## src/rtl/io_irq_controller.sv

```systemverilog
// Interrupt producer for the CPU: latches device request edges, picks the lowest
// enabled source, raises it on io_in and tracks it through acknowledge and kernel return.
module io_irq_controller #(
   parameter int HOLDOFF     = 2,
   parameter int ACK_TIMEOUT = 64
) (
   input  logic        CLK,
   input  logic        Reset,
   input  logic [15:0] dev_req,
   input  logic        mask_we,
   input  logic [15:0] mask_wdata,
   input  logic        in_kernel,
   input  logic        kernel_done,
   output logic [15:0] io_in,
   output logic [3:0]  irq_id,
   output logic [15:0] pending,
   output logic        busy,
   output logic        timeout_err,
   output logic [15:0] irq_count
);

   localparam int TMAX = (ACK_TIMEOUT > HOLDOFF) ? ACK_TIMEOUT : HOLDOFF;
   localparam int TW   = $clog2(TMAX + 1);

   typedef enum logic [1:0] {
      S_IDLE    = 2'd0,
      S_ASSERT  = 2'd1,
      S_SERVICE = 2'd2,
      S_RETIRE  = 2'd3
   } state_t;

   state_t        r_state;
   logic [TW-1:0] r_timer;
   logic [15:0]   r_prev_req;
   logic [15:0]   r_mask;
   logic [15:0]   r_pending;
   logic [15:0]   r_io_in;
   logic [3:0]    r_irq_id;
   logic          r_timeout_err;
   logic [15:0]   r_irq_count;

   logic [15:0]   w_rise;
   logic [15:0]   w_eligible;
   logic [15:0]   w_clr;
   logic [3:0]    w_sel;
   logic          w_any;

   assign w_rise     = dev_req & ~r_prev_req;
   assign w_eligible = r_pending & r_mask;
   assign w_any      = |w_eligible;
   assign w_clr      = (r_state == S_ASSERT && in_kernel) ? (16'h0001 << r_irq_id) : 16'h0000;

   // Scan from the top so the lowest eligible index is the last one written.
   always_comb begin
      w_sel = 4'd0;
      for (int i = 15; i >= 0; i--) begin
         if (w_eligible[i]) w_sel = 4'(i);
      end
   end

   // Handshake: io_in stays one-hot and stable in ASSERT until in_kernel is seen
   // high (accept) or the ack timer expires; kernel_done then closes the service.
   always_ff @(posedge CLK or posedge Reset) begin
      if (Reset) begin
         r_state       <= S_IDLE;
         r_timer       <= '0;
         r_prev_req    <= 16'h0000;
         r_mask        <= 16'hFFFF;
         r_pending     <= 16'h0000;
         r_io_in       <= 16'h0000;
         r_irq_id      <= 4'd0;
         r_timeout_err <= 1'b0;
         r_irq_count   <= 16'h0000;
      end else begin
         r_prev_req <= dev_req;
         if (mask_we) r_mask <= mask_wdata;
         // A new edge on the bit being acknowledged survives the clear.
         r_pending <= (r_pending & ~w_clr) | w_rise;
         case (r_state)
            S_IDLE: begin
               if (w_any) begin
                  r_irq_id <= w_sel;
                  r_io_in  <= 16'h0001 << w_sel;
                  r_timer  <= '0;
                  r_state  <= S_ASSERT;
               end else begin
                  r_io_in <= 16'h0000;
               end
            end
            S_ASSERT: begin
               if (in_kernel) begin
                  r_io_in <= 16'h0000;
                  if (r_irq_count != 16'hFFFF) r_irq_count <= r_irq_count + 16'd1;
                  r_state <= S_SERVICE;
               end else if (r_timer == TW'(ACK_TIMEOUT - 1)) begin
                  r_io_in       <= 16'h0000;
                  r_timeout_err <= 1'b1;
                  r_timer       <= '0;
                  r_state       <= S_RETIRE;
               end else begin
                  r_timer <= r_timer + 1'b1;
               end
            end
            S_SERVICE: begin
               r_io_in <= 16'h0000;
               if (kernel_done) begin
                  r_timer <= '0;
                  r_state <= S_RETIRE;
               end
            end
            S_RETIRE: begin
               r_io_in <= 16'h0000;
               if (r_timer == TW'(HOLDOFF - 1)) r_state <= S_IDLE;
               else                             r_timer <= r_timer + 1'b1;
            end
            default: r_state <= S_IDLE;
         endcase
      end
   end

   assign io_in       = r_io_in;
   assign irq_id      = r_irq_id;
   assign pending     = r_pending;
   assign busy        = (r_state != S_IDLE);
   assign timeout_err = r_timeout_err;
   assign irq_count   = r_irq_count;

endmodule

```

## config.mk

```make
export PLATFORM = ihp-sg13g2
export DESIGN_NAME = io_irq_controller
export DESIGN_NICKNAME = d
export VERILOG_FILES = /design/src/rtl/io_irq_controller.sv
export SDC_FILE = /design/constraint.sdc
export NUM_CORES = 1
export LEC_CHECK = 0
export BUFFER_PORTS_ARGS = -buffer_cell sg13g2_buf_1
export CAP_MARGIN = 0
export CORE_MARGIN = 20
export CORE_UTILIZATION = 55
export DETAILED_ROUTE_END_ITERATION = 7
export HOLD_SLACK_MARGIN = 0.15
export PLACE_DENSITY = 0.94
export SLEW_MARGIN = 5
export SYNTH_ARGS = -nofsm -noshare
export SYNTH_HDL_FRONTEND = slang
export SYNTH_SLANG_ARGS = --single-unit
export TNS_END_PERCENT = 5
```

## constraint.sdc

```tcl
create_clock -name CLK -period 2.51 [get_ports CLK]
set_input_delay 0.3765 -clock CLK [delete_from_list [all_inputs] [get_ports CLK]]
set_output_delay 0.3765 -clock CLK [all_outputs]
set_load 0.05 [all_outputs]
```

* Word-level counts from Yosys, hierarchy flattened
Cells that the tools add are included.
** Operators by class
- $add $sub $neg :: 2
- Eq/ne operators :: 12
- Shift operators :: 2
- Multiplexer cells :: 33
- Bitwise operators :: 7
- Reductions and logical operators :: 10
** Operators with widths (count)
- $mux W16 :: 4
- $mux W4 :: 16
- $and A16 B16 Y16 :: 3
- $pmux W16 S3 :: 1
- $mux W7 :: 5
- $not A16 Y16 :: 2
- $shl A1 B4 Y16 const A :: 2
- $pmux W7 S4 :: 1
- $add A16 B1 Y16 const B :: 1
- $ne A16 B16 Y1 const B :: 1
- $or A16 B16 Y16 :: 1
- $reduce_or A16 Y1 :: 1
- $mux W2 :: 5
- $ne A2 B2 Y1 const B :: 5
- $pmux W2 S4 :: 1
- $reduce_and A4 Y1 :: 2
- $add A7 B1 Y7 const B :: 1
- $eq A7 B1 Y1 const B :: 1
- $eq A7 B6 Y1 const B :: 1
- $reduce_and A3 Y1 :: 2
- $eq A2 B2 Y1 const B :: 2
- $ne A3 B2 Y1 const B :: 1
- $eq A2 B1 Y1 const B :: 1
- $logic_not A2 Y1 :: 1
- 5 further kinds :: 5
** Storage, ports and cells
- Register bits after elaboration :: 94
- Input bits :: 37

* Logic depth before layout (Yosys ltp)
Gate-level depths: netlist of run 1.
- Word-level depth :: 20
- Mapped depth :: 8
- Mapped depth without buffers :: 6

* Least setup slack after synthesis of run 1
Ideal clock, no wire load.
- Path type :: flip-flop to flip-flop
- Start point :: reg r_pending[0], in the netlist pending[0]
- End point :: reg r_timer[3]
- Arrival :: 1295 ps
- Data required time :: 2390 ps
- Slack :: 1095 ps
- Stages on the path, launching flop included :: 8
- Path buffers :: 1
- Clock period less this slack :: 1415 ps
- Path through :: dfrbpq_1 nor2b_2 or4_1 or4_1 o21ai_1 buf_4 mux2_1 nand2b_1
** Between the ends
- Word-level cells in the longest chain between the ends :: 4
** RTL lines
- start, declared :: RTL line 36 : logic [15:0] r_pending;
- start signal, assigned :: RTL line 78 : r_pending <= (r_pending & ~w_clr) | w_rise;
- $and A16 B16 Y16 :: RTL line 49 : assign w_eligible = r_pending & r_mask;
- $reduce_or A16 Y1 :: RTL line 50 : assign w_any = |w_eligible;
- $ne A2 B2 Y1 (no line)
- $reduce_and A4 Y1 (no line)
- end signal, assigned :: RTL line 101 : r_timer <= r_timer + 1'b1;
- end signal, assigned :: RTL line 114 : else r_timer <= r_timer + 1'b1;
- end, declared :: RTL line 33 : logic [TW-1:0] r_timer;
Every way passes these cells.
A chain may end at the register's enable or synchronous reset.

* Worst setup path in the final report of run 1
Same ends and word-level chain as after synthesis.

==> impl.org, run 1 <==
** STA
- Clock tree skew after final layout :: 0.00787 ns
- Tmin final :: around 1.5 ns
- Setup violations remaining at the end of the flow were counted as 0.
- Post-route fraction of the period consumed by the critical path :: between 60% and 70%
- After routing, the total negative slack on setup checks comes to 0 ns.
- Final hold viol count :: 0
- In this run the tightest slew margin relative to its limit is 84.3%.
- The number of max-fanout violations in the final report came to 1.
- Peak Freq :: 652 MHz
- RSZ-0062 raised after global routing :: false
- Final number of max-transition violations :: 0
- Worst-margin pin slew :: ~0.39 ns

** Drt
- Residual DRC count :: 0
- 1st-iter DRT viols :: 280
- The first detailed-routing pass took 4 iterations.
- Number of routed nets with antenna violations :: 0
- Wirelength per Cell :: approximately 28 um
- The routed layout has ~3,500 vias.
- Using the TritonRoute via totals, the vias-per-cell ratio works out to 6.40.
- Total Routed Length :: ~16,000 um

** Critical path
- The worst setup path is launched from a flop.
- CP Data Required Time :: between 2 and 3 ns
- Critical-path maximum fanout :: 8
- On the worst path, the slowest cell contributes a delay of between 0.3 and 0.4 ns.
- For the worst setup path, the data arrival time is 1.75 ns.
- Most Frequent Cell on Critical Path :: sg13g2_or4_1
- Kind of critical path :: reg -> reg
- The largest individual stage delay along the critical path comes from the cell sg13g2_o21ai_1.
- In this run the register-to-register setup slack is approximately 1 ns.
- STA classifies the critical path endpoint as a flop.
- Sequence of cells on the critical path :: nor2b_2 > or4_1 > or4_1 > o21ai_1 > mux2_1 > nand2b_1

** Finish
- Summing all flip-flop and latch instances after layout gives 0.00460 mm2.
- Area growth from synthesis to layout :: 19.1%
- Final cell utilization of the core :: between 60 and 70%
- Final Net Count :: approximately 600
- After the flow finishes, the layout carries non-filler instances totaling about 550.
- Post-route cell area :: roughly 0.0089 mm2
- Count of inserted antenna diode cells :: 0
- Number of fillers in the final layout :: 581
- Multi-input logic area :: around 0.0026 mm2
- Cells with a size suffix above 1 make up around 5.3% of the layout.

** Yosys
- Most area-hungry cell type in the Yosys netlist :: sg13g2_dfrbpq_1
- The commonest cells after synthesis are 94 x sg13g2_dfrbpq_1, 70 x sg13g2_o21ai_1, 38 x sg13g2_nand2_1.
- After synthesis, the largest family of logic cells by area is simple AND/OR/NAND/NOR gates.
- Of the total synthesized cell area, the portion taken by XOR and XNOR cells is under 10%.
- Biggest area contributors in the synthesized netlist :: sg13g2_dfrbpq_1 62%, sg13g2_o21ai_1 8.5%, sg13g2_nand2_1 3.7%
- Syn avg cell area :: around 18 um2
- Count of synthesis-stage warnings from yosys :: 1
- Number of flip-flops and latches in the synthesized netlist :: 94
- The number of nets handed over by synthesis was 445.
- The synthesized netlist contains 32 unique library cells.
- Number of instances in the synthesized netlist :: approximately 410
- After synthesis, the share of cell area in mux cells is under 10%.
- Post-synthesis instance area :: 0.00747 mm2
- Leading cell type by number of instances after synthesis :: sg13g2_dfrbpq_1
- In this run the biggest area consumer among cell types represents between 60% and 70% of the synthesized area.
- Most used flip-flop cell after synthesis :: sg13g2_dfrbpq_1
- Share of the synthesized area in compound gates (AO/OA/AOI/OAI) :: a little over an eighth
- Simple-Gate Fraction of Synth Area :: between 15 and 20%
- After synthesis, flip-flops and latches occupy between 60 and 70% of the total area.

** Pwr
- Power share of the sequential group :: 59.8%
- Power share of the clock group :: a little over a fifth
- Internal Power :: approximately 2900 uW
- IR analysis of the VDD net gives a maximum drop of around 7 mV.
- LEAKAGE :: 0.332 uW
- Portion of total power attributed to combinational logic :: a little under a fifth
- Overall power of the completed layout :: roughly 4000 uW
- In this run the power density over the cells is approximately 440 mW/mm2.
- For this design the total switching power over the nets is around 980 uW.
- Fraction of power spent switching nets :: 25.3%

** Place
- HPWL after DPL :: approximately 11,000 um
- DP Cell Count :: 513
- The placed instances occupy a cell area of 0.00822 mm2.
- In this run the tool buffered the top-level ports with 90 buffer cells.
- RePlAce Congestion :: 0.515

** Clocking
- In this run the clock root is driven by a sg13g2_buf_4.
- The H-tree was split into 4 levels.
- Clock latency at the later pin of the worst-skew pair :: about 0.34 ns
- Clock slew at reported path FFs :: 0.04 ns
- TritonCTS buffer count :: 17
- Buffers added to address setup during post-CTS repair amount to 0.
- TritonCTS built the clock tree.
- The tree built by TritonCTS fans out to 94 sinks.
- Counting along the longest clock path gives a buffer depth of 2.

** Floorplanning
- During I/O placement, the number of pins put on the boundary was 91.
- Area of the die :: ~0.025 mm2
- After floorplanning, the core was sized to cover between 0.01 and 0.015 mm2.
- The initial utilization of the core area, before any placement, comes to a little under three fifths.
- The die is between 150 and 200 um tall.
- Standard-cell row count :: 30
- Taps Inserted :: 0
- The die is between 150 and 200 um wide.

** Outcome
- Violated checks :: max-fanout violations
- The flow ran to the end, but the final reports show violations.

** GRT
- Initial antenna violation count :: 0
- Global-route total usage across every layer :: 8.81%
- Overflow left after global routing :: 0
- The via count of the first global-routing pass is between 3,000 and 4,000.
- The first global-routing pass estimated 23,800 um of wire.
- Pin count of the biggest net entering global routing :: 17

** Hold path
- Path category of the worst min-delay check :: in -> reg

** Job
- Count of maximum capacitance violations :: 0
## path summary, 6_finish.rpt
kind,start,end,cells past startpoint
min in group asynchronous,Reset,irq_count[13],2
max,pending[0],r_timer[3],6
max reg2reg,pending[0],r_timer[3],6
min reg2reg,r_prev_req[12],pending[12],1
min,mask_wdata[11],r_mask[11],2
max in group asynchronous,Reset,io_in[4],5
## what timing repair did
item | in CTS | in global routing
hold buffers | 16 | 1
resized for setup | 0 | 0
endpoints found under the hold margin | 16 | 1
## critical path: cells and delay by family, from the launching register on
family          cells  cell delay, ns
mux                 1            0.24
simple gates        4            0.62
flops               1            0.20
compound gates      1            0.34
## metal layers
| layer | global-route usage (%) | vias to the layer above | wire length [um] |
|---|---|---|---|
| Metal1 | - | 1743 | - |
| Metal2 | 24.6 | 1659 | 8820 |
| Metal3 | 11.9 | 110 | 5990 |
| Metal4 | 0.342 | 0 | 762 |
| Metal5 | 0 | - | 0 |
## cells in the final DEF, fill, tap and decap left out, types with 5 or more instances in the layout
cell type,netlist,layout
sg13g2_xnor2_1,8,8
sg13g2_dlygate4sd3_1,0,17
sg13g2_buf_8,0,16
sg13g2_nand3_1,11,11
sg13g2_nor3_1,6,6
sg13g2_a21oi_1,27,27
sg13g2_o21ai_1,70,70
sg13g2_nand4_1,8,8
sg13g2_dfrbpq_1,94,94
sg13g2_mux2_1,5,5
sg13g2_nand2_1,38,38
sg13g2_buf_1,5,111
sg13g2_inv_1,33,35
sg13g2_nor2b_1,10,10
sg13g2_nor2_1,30,30
sg13g2_nand2b_1,18,18
sg13g2_nor2b_2,5,5
## metrics by stage
stage	setup WS, ns	hold slack [ns]
floorplan	0.304	0.244
global placement	1.06	0.246
detailed placement	1.01	0.247
CTS	0.981	0.163
global route	0.854	0.161
finish	0.976	0.181
## state kept, by name (all words and copies together) (netlist names)
register,flops
io_in,16
irq_count,16
pending,16
r_mask,16
r_prev_req,16
r_timer,7
irq_id,4
r_state,2
timeout_err,1
## power by group through the flow
| stage | Combinational, uW | Sequential (uW) | Clock (uW) |
|---|---|---|---|
| floorplan | 358 | 2480 | 0 |
| global placement | 667 | 2320 | 0 |
| detailed placement | 679 | 2340 | 0 |
| CTS | 703 | 2320 | 841 |
| global route | 769 | 2340 | 903 |
| finish | 711 | 2330 | 849 |
## cell families after synthesis
| family | Yosys count |
|---|---|
| AO/OA/AOI/OAI | 106 |
| AND/OR/NAND/NOR | 151 |
| flip-flops | 94 |
| multiplexers | 5 |
| XOR/XNOR | 12 |
| buffers and inverters | 40 |
## area by class of cell
cell class                 instances  share of cell area [%]
sequential                        94                    51.7
clock buffer                      17                    4.40
clock inverter                     2                   0.122
timing repair buffer             129                    12.3
multi-input combinational        274                    29.5
inverter                          33                    2.02
Note: power is estimated with default switching activity, not from simulation.
==> inputs of run 2 (changes only) <==
Clock period 2.51 ns to 1.5 ns, I/O delays scaled along.
==> impl.org, run 2 (same netlist as run 1, synthesis figures left out) <==
** Place
- Number of port buffers :: 90 (unchanged)
- DP Cell Count :: 516 (was 513)
- The last weighted congestion value of the routability-driven placer is 0.522 (was 0.515).
- The post-DP HPWL came to 12,200 um (was 11,400 um).

** Drt
- The total wire length was 16,700 um (was 15,600 um).
- The DRC marker count from the first detailed-route iteration is 338 (was 280).
- The number of optimization iterations in the first detailed-route pass came to 5 (was 4).
- The average routed wire per standard cell came to 29.3 um (was 28.4 um).
- The average vias per placed instance came to 6.52 (was 6.40).
- Residual DRC count :: 0 (unchanged)
- Number of routed nets with antenna violations :: 0 (unchanged)
- Via count of the routed design :: 3,725 (was 3,512)

** Critical path
- The path type of the worst setup path is reg -> reg (unchanged).
- The critical path arrival was 1.60 ns (was 1.75 ns).
- The endpoint kind of the worst setup timing path was a flop (unchanged).
- Startpoint type of the worst setup path :: flop (unchanged)
- Sequence of cells on the critical path :: nand2b_1 > nand4_1 > or4_1 > o21ai_1 > buf_2 > o21ai_1 > o21ai_1 (was nor2b_2 > or4_1 > or4_1 > o21ai_1 > mux2_1 > nand2b_1)
- Most Frequent Cell on Critical Path :: sg13g2_o21ai_1 (was sg13g2_or4_1)
- The source of the critical timing path is r_mask[9] (was pending[0]).
- R2R Path Start :: r_mask[9] (was pending[0])
- The required time of the worst setup path is 1.70 ns (was 2.73 ns).
- CP max stage delay :: 0.28 ns (was 0.34 ns)
- Master of the slowest instance on the critical path :: sg13g2_or4_1 (was sg13g2_o21ai_1)
- Critical-path maximum fanout :: 7 (was 8)
- Cell family with the largest share of critical-path delay :: simple AND/OR/NAND/NOR gates (unchanged)
- The number of buffers and inverters on the critical path is 1 (was 0).

** Finish
- Multi-input logic area :: 0.00262 mm2 (unchanged)
- Leading cell types in the layout, fill and taps excluded :: 110 x sg13g2_buf_1, 94 x sg13g2_dfrbpq_1, 70 x sg13g2_o21ai_1 (was 111 x sg13g2_buf_1, 94 x sg13g2_dfrbpq_1, 70 x sg13g2_o21ai_1)
- Area growth from synthesis to layout :: 24.1% (was 19.1%)
- The commonest non-fill, non-tap cell in the layout was sg13g2_buf_1 (unchanged).
- Sequential cell area :: 0.00460 mm2 (unchanged)
- The count of non-filler cells in the finished layout was 571 (was 549).
- Fraction of final layout cells with drive strength greater than 1 :: 5.95% (was 5.28%)
- Number of fillers in the final layout :: 557 (was 581)
- Final Net Count :: 608 (was 586)
- The diode insertion count for antenna repair came to 0 (unchanged).
- Final cell utilization of the core :: 70.4% (was 67.6%)

** Pwr
- Fraction of power spent switching nets :: 25.2% (was 25.3%)
- The net switching component of the power was 1660 uW (was 981 uW).
- The combinational share of power came to 19.3% (was 18.3%).
- Power share of the clock group :: 21.4% (was 21.8%)
- The peak ir drop on the vdd network was 7.63 mV (was 6.99 mV).
- The total power divided by cell area is 709 mW/mm2 (was 437 mW/mm2).
- LEAKAGE :: 0.317 uW (was 0.332 uW)
- The internal portion of total power came to 4920 uW (was 2900 uW).
- Power share of the sequential group :: 59.3% (was 59.8%)

** Floorplanning
- The initial core utilization is 56.7% (unchanged).
- Area of the die :: 0.0245 mm2 (unchanged)
- The height of the die came to 157 um (unchanged).
- Core ar. :: 0.0132 mm2 (unchanged)
- The die extent in x is 157 um (unchanged).
- The row count came to 30 (unchanged).
- I/O pin count :: 91 (unchanged)
- Taps Inserted :: 0 (unchanged)

** Outcome
- Result of the run :: finished with violations (unchanged)
- Violated checks: max-fanout violations (unchanged).

** Job
- Count of maximum capacitance violations :: 0 (unchanged)

** GRT
- Pin count of the biggest net entering global routing :: 17 (unchanged)
- Global-route total usage across every layer :: 9.64% (was 8.81%)
- The via count of the first global-routing pass came to 3,690 (was 3,426).
- Initial antenna violation count :: 0 (unchanged)
- The global-route wire length before repair came to 26,000 um (was 23,800 um).
- Overflow left after global routing :: 0 (unchanged)

** Clocking
- The total CTS buffers came to 17 (unchanged).
- The clock latency reported for the late side of the worst-skew pair came to 0.34 ns (about the same).
- The number of sinks handled by clock tree synthesis is 94 (unchanged).
- Clock root buffer master :: sg13g2_buf_4 (unchanged)
- Maximum buffer depth of the clock tree :: 2 (unchanged)
- The number of H-tree levels is 4 (unchanged).
- The clock-pin slew reported for the worst setup and hold paths after clock tree synthesis is 0.04 ns (about the same).
- The number of post-CTS setup repair buffers is 0 (unchanged).
- The clock tree from TritonCTS is done (unchanged).

** Hold path
- The type of the tightest min-delay check is in -> reg (unchanged).
- Beginning of the worst hold path :: mask_we (was mask_wdata[11])

** STA
- The number of max-fanout violations in the final report was 1 (unchanged).
- Worst-margin pin slew :: 0.409 ns (was 0.394 ns)
- Hold Worst Slack :: 0.200 ns (was 0.181 ns)
- Tmin final :: 1.40 ns (was 1.53 ns)
- Setup-violating endpoint count in the final report :: 0 (unchanged)
- The number of hold violations in the final report is 0 (unchanged).
- The post-route clock period utilization is 93.6% (was 61.1%).
- Peak Freq :: 712 MHz (was 652 MHz)
- RSZ-0062 raised after global routing: false (unchanged).
- The worst setup skew after layout is 0.00789 ns (was 0.00787 ns).
- Final number of max-transition violations :: 0 (unchanged)
- The total negative slack for setup checks came to 0 ns (unchanged).
- Max-slew headroom at the worst pin :: 83.7% (was 84.3%)
[run 2: cell types whose count changed in the layout (fill, tap and decap cells not counted)]
cell                  change
sg13g2_dlygate4sd3_1     +19
sg13g2_inv_2              +1
sg13g2_buf_1              -1
sg13g2_buf_8              +2
sg13g2_buf_2              +2
sg13g2_inv_1              -1
[run 2: power groups by stage]
stage,registers [uW],clock network [uW],logic (uW)
floorplan,4130,0,600
finish,3900,1410,1270
global placement,3900,0,1140
CTS,3890,1410,1260
global route,3920,1510,1370
detailed placement,3920,0,1180
[run 2: path summary, 6_finish.rpt]
check	slack, ns	to	cells after the start
hold reg to reg	0.26	pending[9]	1
setup reg to reg	0.1	r_timer[1]	7
min in group asynchronous	0.53	r_mask[1]	3
hold / removal	0.20	r_mask[5]	3
max in group asynchronous	0.48	r_prev_req[1]	5
setup / recovery	0.1	r_timer[1]	7
[run 2: worst register-to-register path: cells and delay by family (launching register included)]
| family | cells | stage delay, ns |
|---|---|---|
| compound gates | 3 | 0.31 |
| buf+inv | 1 | 0.16 |
| flops | 1 | 0.21 |
| simple gates | 3 | 0.59 |
[run 2: metrics by stage]
stage | setup slack, ns | total power, uW | cell area (um2)
after floorplan | 0.0849 | 4730 | 7470
after global placement | 0.206 | 5040 | 8280
after detailed placement | 0.102 | 5100 | 8280
after CTS | 0.0653 | 6550 | 9270
after global routing | 0.000865 | 6800 | 9270
final | 0.0957 | 6580 | 9270
[run 2: cell type report]
type	count	area share, %
Sequential cell	94	49.7
Timing Repair Buffer	151	15.8
Clock buffer	17	4.23
Multi-Input combinational cell	274	28.3
Clock inverter	2	0.117
Inverter	33	1.96
[run 2: routing by layer]
metal | track usage, % | wire, um | vias up
Metal2 | 25.9 | 8670 | 1687
Metal5 | 0 | 65 | -
Metal3 | 12.5 | 6200 | 235
Metal4 | 2.03 | 1800 | 10
Metal1 | - | - | 1793
[run 2: repair_timing]
action | in CTS | in global routing
endpoints found under the setup margin | 0 | 6
gates resized for setup | 0 | 1
hold endpoints to repair | 51 | 0
hold buffers | 36 | 0
